File: config.mk
export PLATFORM = ihp-sg13g2
export DESIGN_NAME = count_window_sched
export DESIGN_NICKNAME = d
export VERILOG_FILES = /design/src/rtl/count_window_sched.sv
export SDC_FILE = /design/constraint.sdc
export NUM_CORES = 1
export LEC_CHECK = 0
export BUFFER_PORTS_ARGS = -buffer_cell sg13g2_buf_2
export CORE_MARGIN = 24
export CORE_UTILIZATION = 30
export CTS_CLUSTER_DIAMETER = 200
export DETAILED_ROUTE_END_ITERATION = 10
export GPL_TIMING_DRIVEN = 0
export PLACE_DENSITY_LB_ADDON = 0.12
export SLEW_MARGIN = 20
export SYNTH_ARGS = -nofsm -noshare
export SYNTH_HDL_FRONTEND = slang
export SYNTH_SLANG_ARGS = --single-unit
File: constraint.sdc
create_clock -name clk -period 2 [get_ports clk]
set_clock_uncertainty 0.1 [all_clocks]
set_input_delay 0.1 -clock clk [delete_from_list [all_inputs] [get_ports clk]]
set_output_delay 0.1 -clock clk [all_outputs]
set_load 0.02 [all_outputs]
File: src/rtl/count_window_sched.sv
// Round-robin scheduler that lends a shared counter to one requester at a time
// for a window of N enabled cycles and reports the captured count back.
module count_window_sched #(
    parameter int NREQ  = 4,
    parameter int LEN_W = 8,
    parameter int CNT_W = 16
) (
    input  logic                     clk,
    input  logic                     rst,
    input  logic [NREQ-1:0]          req_valid,
    input  logic [NREQ*LEN_W-1:0]    req_len,
    output logic [NREQ-1:0]          req_ready,
    input  logic                     abort,
    output logic                     cnt_clr,
    output logic                     cnt_en,
    input  logic [CNT_W-1:0]         cnt_val,
    output logic                     res_valid,
    output logic [$clog2(NREQ)-1:0]  res_id,
    output logic [CNT_W-1:0]         res_data,
    input  logic                     res_ready,
    output logic                     busy
);

    localparam int ID_W = $clog2(NREQ);

    typedef enum logic [2:0] {
        S_IDLE,
        S_CLEAR,
        S_RUN,
        S_SETTLE,
        S_REPORT
    } state_t;

    state_t            r_state;
    logic [ID_W-1:0]   r_last_grant;
    logic [ID_W-1:0]   r_id;
    logic [LEN_W-1:0]  r_len;
    logic              r_cnt_clr;
    logic              r_cnt_en;
    logic              r_res_valid;
    logic [ID_W-1:0]   r_res_id;
    logic [CNT_W-1:0]  r_res_data;
    logic              r_busy;

    logic              w_found;
    logic [ID_W-1:0]   w_win;
    logic [LEN_W-1:0]  w_win_len;
    logic [NREQ-1:0]   w_req_ready;

    // Walk the requesters once, starting just after the last grant.
    always_comb begin : rr_search
        logic [ID_W-1:0] v_idx;
        w_found = 1'b0;
        w_win   = '0;
        v_idx   = (r_last_grant == ID_W'(NREQ-1)) ? '0 : r_last_grant + 1'b1;
        for (int k = 0; k < NREQ; k++) begin
            if (!w_found && req_valid[v_idx]) begin
                w_found = 1'b1;
                w_win   = v_idx;
            end
            v_idx = (v_idx == ID_W'(NREQ-1)) ? '0 : v_idx + 1'b1;
        end
    end

    always_comb begin
        w_win_len = '0;
        for (int i = 0; i < NREQ; i++) begin
            if (w_win == ID_W'(i)) w_win_len = req_len[i*LEN_W +: LEN_W];
        end
    end

    // NOTE: the accept pulse must be combinational so a request dropped before
    // the edge is never granted; it is gated by rst because it bypasses the flops.
    always_comb begin
        w_req_ready = '0;
        if (!rst && r_state == S_IDLE && w_found) w_req_ready[w_win] = 1'b1;
    end

    // NOTE: every register here uses <= so all of them see pre-edge values.
    always_ff @(posedge clk or posedge rst) begin
        if (rst) begin
            r_state      <= S_IDLE;
            r_last_grant <= ID_W'(NREQ-1);
            r_id         <= '0;
            r_len        <= '0;
            r_cnt_clr    <= 1'b0;
            r_cnt_en     <= 1'b0;
            r_res_valid  <= 1'b0;
            r_res_id     <= '0;
            r_res_data   <= '0;
            r_busy       <= 1'b0;
        end else begin
            case (r_state)
                S_IDLE: begin
                    if (w_found) begin
                        r_state      <= S_CLEAR;
                        r_last_grant <= w_win;
                        r_id         <= w_win;
                        r_len        <= w_win_len;
                        r_cnt_clr    <= 1'b1;
                        r_busy       <= 1'b1;
                    end
                end
                S_CLEAR: begin
                    r_cnt_clr <= 1'b0;
                    if (abort) begin
                        r_state <= S_IDLE;
                        r_busy  <= 1'b0;
                    end else if (r_len == '0) begin
                        r_state <= S_SETTLE;
                    end else begin
                        r_state  <= S_RUN;
                        r_cnt_en <= 1'b1;
                    end
                end
                S_RUN: begin
                    if (abort) begin
                        r_state  <= S_IDLE;
                        r_cnt_en <= 1'b0;
                        r_busy   <= 1'b0;
                    end else if (r_len == LEN_W'(1)) begin
                        r_state  <= S_SETTLE;
                        r_cnt_en <= 1'b0;
                    end else begin
                        r_len <= r_len - 1'b1;
                    end
                end
                S_SETTLE: begin
                    // Counter has absorbed the last enable by now; sample it here.
                    if (abort) begin
                        r_state <= S_IDLE;
                        r_busy  <= 1'b0;
                    end else begin
                        r_state     <= S_REPORT;
                        r_res_valid <= 1'b1;
                        r_res_data  <= cnt_val;
                        r_res_id    <= r_id;
                    end
                end
                S_REPORT: begin
                    if (res_ready) begin
                        r_state     <= S_IDLE;
                        r_res_valid <= 1'b0;
                        r_busy      <= 1'b0;
                    end
                end
                default: begin
                    r_state     <= S_IDLE;
                    r_cnt_clr   <= 1'b0;
                    r_cnt_en    <= 1'b0;
                    r_res_valid <= 1'b0;
                    r_busy      <= 1'b0;
                end
            endcase
        end
    end

    assign req_ready = w_req_ready;
    assign cnt_clr   = r_cnt_clr;
    assign cnt_en    = r_cnt_en;
    assign res_valid = r_res_valid;
    assign res_id    = r_res_id;
    assign res_data  = r_res_data;
    assign busy      = r_busy;

endmodule

# After elaboration in Yosys (flattened, before gate mapping)
# Index checks and enable logic that the tools add are counted.
[word_totals] romBits=0 mem_bits_rw=0 input_bits=56 out_inout_bits=26 reg_bits=37 n_memories=0 latch_bits=0 wordCells=123
[op_classes] n_shift=0 eq_ne=21 n_div=0 bitwise_logic=4 multipliers=0 add_sub_neg=5 mux=51 n_lt_le_gt_ge=6 reduce_logical=26
[ops] cell="8-bit 2-to-1 mux" n=7
[ops] cell="1-bit 2-to-1 mux" n=18
[ops] cell="2-bit 2-to-1 mux" n=9
[ops] cell="8-bit one-hot mux with 2 select lines" n=1
[ops] cell="2-bit by 3-bit < comparator with 1-bit output (second input constant)" n=5
[ops] cell="3-bit 2-to-1 mux" n=5
[ops] cell="3-bit one-hot mux with 5 select lines" n=1
[ops] cell="2-bit != test (second input constant)" n=7
[ops] cell="2-bit equality test (second input constant)" n=6
[ops] cell="3-bit OR reduction" n=4
[ops] cell="1-bit one-hot mux with 3 select lines" n=3
[ops] cell="3-bit AND reduction" n=3
[ops] cell="2-bit by 1-bit adder with 2-bit output (second input constant)" n=4
[ops] cell="1-bit binary-select mux with 2-bit select" n=4
[ops] cell="8-bit by 1-bit equality test with 1-bit output (second input constant)" n=1
[ops] cell="8-bit logical NOT" n=1
[ops] cell="4-bit AND reduction" n=2
[ops] cell="8-bit by 1-bit subtractor with 8-bit output (second input constant)" n=1
[ops] cell="3-bit by 2-bit equality test with 1-bit output (second input constant)" n=2
[ops] cell="1-bit logical AND" n=6
[ops] cell="2-bit AND reduction" n=3
[ops] cell="1-bit logical NOT" n=4
[ops] cell="4-bit 2-to-1 mux" n=1
[ops] cell="1-bit inverter" n=4
[ops] cell="11 further kinds" n=11

# Logic depth before layout (Yosys ltp)
[depth] word_depth=21 mapped_depth=8 ltp_nobuf=6

# Worst setup path before layout
# No wires, ideal clock.
[synth_path] kind="flip-flop to flip-flop" start="register r_last_grant[1]" end="register r_len[7]" setup_time_ns=0.128 synth_period_minus_slack_ns=1.253 path_stages_with_launch=8 t_arrival_ns=1.025 setup_slack_ns=0.747 n_path_buf=1 required_time_ns=1.772 path_cell_list="dfrbpq_1 -> nand2b_2 -> a21o_1 -> a221oi_1 -> buf_4 -> mux2_1 -> nor3_1 -> nor4_2"
[synth_between] elab_chain_len=21 word_cells_on_any_way=46 classes_between="4 x add/sub; 8 x eq/ne; 26 x mux; 8 x reduce/logical"
[synth_rtl] item="start: declaration" line_no="35" source="logic [ID_W-1:0] r_last_grant;"
[synth_rtl] item="start signal: assignment" line_no="83" source="r_last_grant <= ID_W'(NREQ-1);"
[synth_rtl] item="start signal: assignment" line_no="97" source="r_last_grant <= w_win;"
[synth_rtl] item="2-bit by 1-bit adder with 2-bit output / 2-bit equality test (equally long branches)" line_no="55" source="v_idx = (r_last_grant == ID_W'(NREQ-1)) ? '0 : r_last_grant + 1'b1;"
[synth_rtl] item="2-bit 2-to-1 mux *" line_no="55"
[synth_rtl] item="branches (longest 19 deep; another with 2-bit by 1-bit adder with 2-bit output)"
[synth_rtl] item="end signal: assignment" line_no="99" source="r_len <= w_win_len;"
[synth_rtl] item="end signal: assignment" line_no="125" source="r_len <= r_len - 1'b1;"
[synth_rtl] item="end: declaration" line_no="37" source="logic [LEN_W-1:0] r_len;"
# Every way passes the cells marked *. The select of a mux whose other input is x is not followed.
# A chain may end at the register's enable or synchronous reset.

# Worst setup path in the final report
[layout_path] start="register r_last_grant[1]" end="output req_ready[0]"
[layout_between] elab_chain_len=19 word_cells_on_any_way=41 classes_between="4 x add/sub; 2 x order compare; 4 x eq/ne; 23 x mux; 8 x reduce/logical"
[layout_rtl] item="2-bit by 1-bit adder with 2-bit output / 2-bit equality test (equally long branches)" line_no="55"
[layout_rtl] item="2-bit 2-to-1 mux *" line_no="55"
[layout_rtl] item="branches (longest 16 deep; another with 2-bit by 3-bit < comparator with 1-bit output)"
[layout_rtl] item="4-bit 2-to-1 mux *" line_no="76" source="if (!rst && r_state == S_IDLE && w_found) w_req_ready[w_win] = 1'b1;"
[layout_rtl] item="end: declaration" line_no="12" source="output logic [NREQ-1:0] req_ready,"
# Marked as above.

==> summary.txt <==
Routing
  – ANT nets after route: 0
  – DR vias/cell: approximately 5.6
  – Iteration-0 DRC Markers: 48
  – First drt pass iteration count: 4
  – Routed via count: 1880
  – Total DRC errors in the routed layout: 0
  – Routed wire length: 9347 um
  – Post-DR wirelength/cell: roughly 28 um

Worst setup path
  – Worst setup path end: req_ready[0]
  – Critical Path Stages: 9
  – Worst path top cell family by delay: buffers and inverters
  – Highest-delay cell along the critical path: sg13g2_dfrbpq_1
  – Capture point of the worst reg-to-reg path: r_len[5]
  – Worst path arrival time: about 1.6 ns
  – Critical path fanouts, max: 8
  – Setup CP Type: flop to output port
  – Startpoint type of the worst setup path: flop
  – Largest stage delay on the critical path: 0.22 ns
  – Required time at the endpoint of the critical path: around 1.8 ns
  – Worst path cell trace: nand2b_2 > a21o_1 > a221oi_1 > buf_4 > buf_16 > buf_2 > inv_2 > nor4_2 > buf_2
  – Worst r2r src: r_state[0]
  – Launch point of the worst path: r_last_grant[1]
  – Slack of the worst reg-to-reg path: 0.39 ns
  – Type of destination of the critical path: output port
  – Worst path buffer plus inverter count: 5
  – Worst Reg-to-Reg Cells: 9
  – Most used cell, CP: sg13g2_buf_2

Yosys
  – Yosys cell types: 36
  – Post-synthesis sequential area ratio: 0.4688
  – Cell taking the most area after synthesis: sg13g2_dfrbpq_1
  – Most used standard cell by instance count after synthesis: sg13g2_dfrbpq_1
  – Number of cells produced by synthesis: around 210
  – Synth warnings: 1
  – Synth area leaders: sg13g2_dfrbpq_1 (47%), sg13g2_mux2_1 (13%), sg13g2_a21oi_1 (4.0%)
  – Synth top cells by count: sg13g2_dfrbpq_1 (37), sg13g2_mux2_1 (27), sg13g2_a21oi_1 (17)
  – Cell area after technology mapping: just under 4000 sq um
  – Flip-flop and latch count after synthesis: 37
  – Most used flip-flop cell after synthesis: sg13g2_dfrbpq_1
  – Synth Net Count: around 270
  – Area share of the leading cell type in the synthesized netlist: 0.4688
  – Average cell area after synthesis: 18.24 sq um

Placed design
  – Detail Placement HPWL: 7560 um
  – I/O Buffers: 81
  – Placed inst area: 4710 sq um
  – Placed cell count: 308
  – Final Wtd Congestion: between 0.5 and 0.6

Clocking
  – Source-to-sink clock delay at the later pin of the worst-skew pair: 0.23 ns
  – Clock-pin slew on the worst setup and hold paths: 0.04 ns
  – Clock tree sinks: 37
  – Total clock buffers created by CTS: 9
  – Buffer cell driving the clock tree root: sg13g2_buf_4
  – Clock Path Buffers: 2
  – Maximum level of the CTS H-tree: 3
  – TritonCTS clock tree: done

Floorplanning
  – Core area: 12420 sq um
  – Die Area: ~26000 sq um
  – Die outline width: 161.5 um
  – Starting density of the core: 0.3114
  – Number of placed I/O pins: 82
  – Number of well-tap cells placed: 0
  – Die Y-Extent: approximately 160 um
  – Row count: 29

Power and ir drop
  – Static Leak: between 400 and 500 nW
  – Power density cells: 655.4 nW/um^2
  – Overall power consumption: 3.374 mW
  – VDD IR-drop max: 7.178 mV

Global route
  – Number of global-route vias before repair: approximately 2200
  – Antenna violations before repair: 0
  – First-pass GRT wire length: 14350 um
  – Remaining Overflow, GRT: 0
  – Largest net degree at the start of global routing: 9
  – Total routing resource utilization after global routing: 0.05076

STA
  – Final Max Tran Viols: 0
  – Fin crit period: between 1.5 and 2 ns
  – Fmax achieved: about 550 MHz
  – RSZ-0062 raised after global routing: no
  – Sum of negative setup slack: 0 ns
  – Number of max-fanout violations in the final report: 0
  – Period utilisation layout: 0.9012
  – Number of hold violations in the final report: 0
  – Transition time at the pin with the least slew margin: roughly 0.25 ns
  – Setup violators final: 0
  – Worst slew margin: 0.9021

Finish
  – Final instance count without filler cells: 337
  – Diodes inserted: 0
  – Final net count: ~400
  – Synthesis-to-finish area growth: 33.13%
  – Finished layout cell area: 5147 sq um
  – Utilization of the core after routing: 0.4145
  – Fraction of layout instances using a drive strength above 1: 0.3472

Outcome
  – Run status: finished clean

Worst hold path
  – HP Class: input port to flop

Run
  – Max-cap check violation count: 0
-- area by class of cell --
| type | count | area (sq um) |
|---|---|---|
| fillers | 786 | 7270 |
| multi-input cells | 150 | 1831 |
| flip-flops and latches | 37 | 1813 |
| repair buffers | 113 | 1123 |
| plain buffers | 11 | 156.0 |
| clock buffers | 9 | 130.6 |
| inverters | 14 | 78.02 |
| clock inverters | 3 | 16.33 |
-- where the power goes --
group | internal, mW | switching [mW]
Combinational | 0.698 | 0.693
Sequential | 1.50 | 0.140
Clock | 0.169 | 0.172
Total | 2.37 | 1.00
-- how the worst min path moves through the flow --
stage	endpoint	cells past startpoint	startpoint
3_3_place_gp	res_id[0]	2	res_id[0]
5_1_grt	r_state[1]	3	abort
2_1_floorplan	res_data[7]	1	cnt_val[7]
4_1_cts	r_state[1]	3	abort
6_report	r_state[1]	3	abort
3_5_place_dp	res_id[0]	2	res_id[0]
-- logic make-up (layout without fill, tap and decap cells) --
group,Yosys count,in the layout,share of synthesized area
simple gates,82,82,0.2220
compound gates,38,38,0.09853
buf+inv,25,150,0.06054
xor+xnor,1,1,0.003754
flops,37,37,0.4688
mux,29,29,0.1464
-- state kept, by name, summed over array words and instances (netlist names) --
register and cells:
r_len 8, res_data 16, r_last_grant 2, res_id 2, busy 1, res_valid 1
cnt_en 1, r_id 2, cnt_clr 1, r_state 3
-- worst register-to-register path, stage by stage (launching register included) --
cell and delay (ns):
sg13g2_dfrbpq_1 0.17, sg13g2_buf_4 0.07, sg13g2_buf_1 0.15, sg13g2_nor2_2 0.11, sg13g2_and2_1 0.11, sg13g2_buf_2 0.09
sg13g2_buf_1 0.17, sg13g2_nand2_1 0.20, sg13g2_nor4_1 0.23, sg13g2_nor4_2 0.09
-- cell usage in the layout (no fill, tap or decap), drive strengths merged, types with 2 or more instances in the layout --
master	instances
nor2b	5
and4	2
mux2	27
nand3	2
nand2	12
nand4	2
a21oi	18
dlygate4sd3	17
dfrbpq	37
inv	17
a21o	6
nor2	16
and2	5
nor3	14
and3	2
nand2b	8
o21ai	11
nor4	11
mux4	2
a22oi	2
buf	116
-- metal layers --
metal   GRT usage  vias to the layer above  routed length [um]
Metal1          -                     1031                   -
Metal4          0                        0                  20
Metal3    0.09738                        6                5062
Metal2     0.1059                      843                4264
Metal5          0                        -                   0
-- what timing repair did --
item / in CTS / in global routing
setup buffers: 0 / 0
setup endpoints to repair: 0 / 4
resized for setup: 0 / 3
hold buffers: 17 / 0
endpoints found under the hold margin: 18 / 0
-- per-stage QoR --
stage          hold slack, ns  setup slack [ns]
6_report              0.04990            0.1977
2_1_floorplan          0.1313            0.7473
3_3_place_gp           0.1739            0.5024
3_5_place_dp           0.1880            0.3417
5_1_grt               0.05005           0.06463
4_1_cts               0.04202           0.06589
Power figures use the tool's default switching activity.
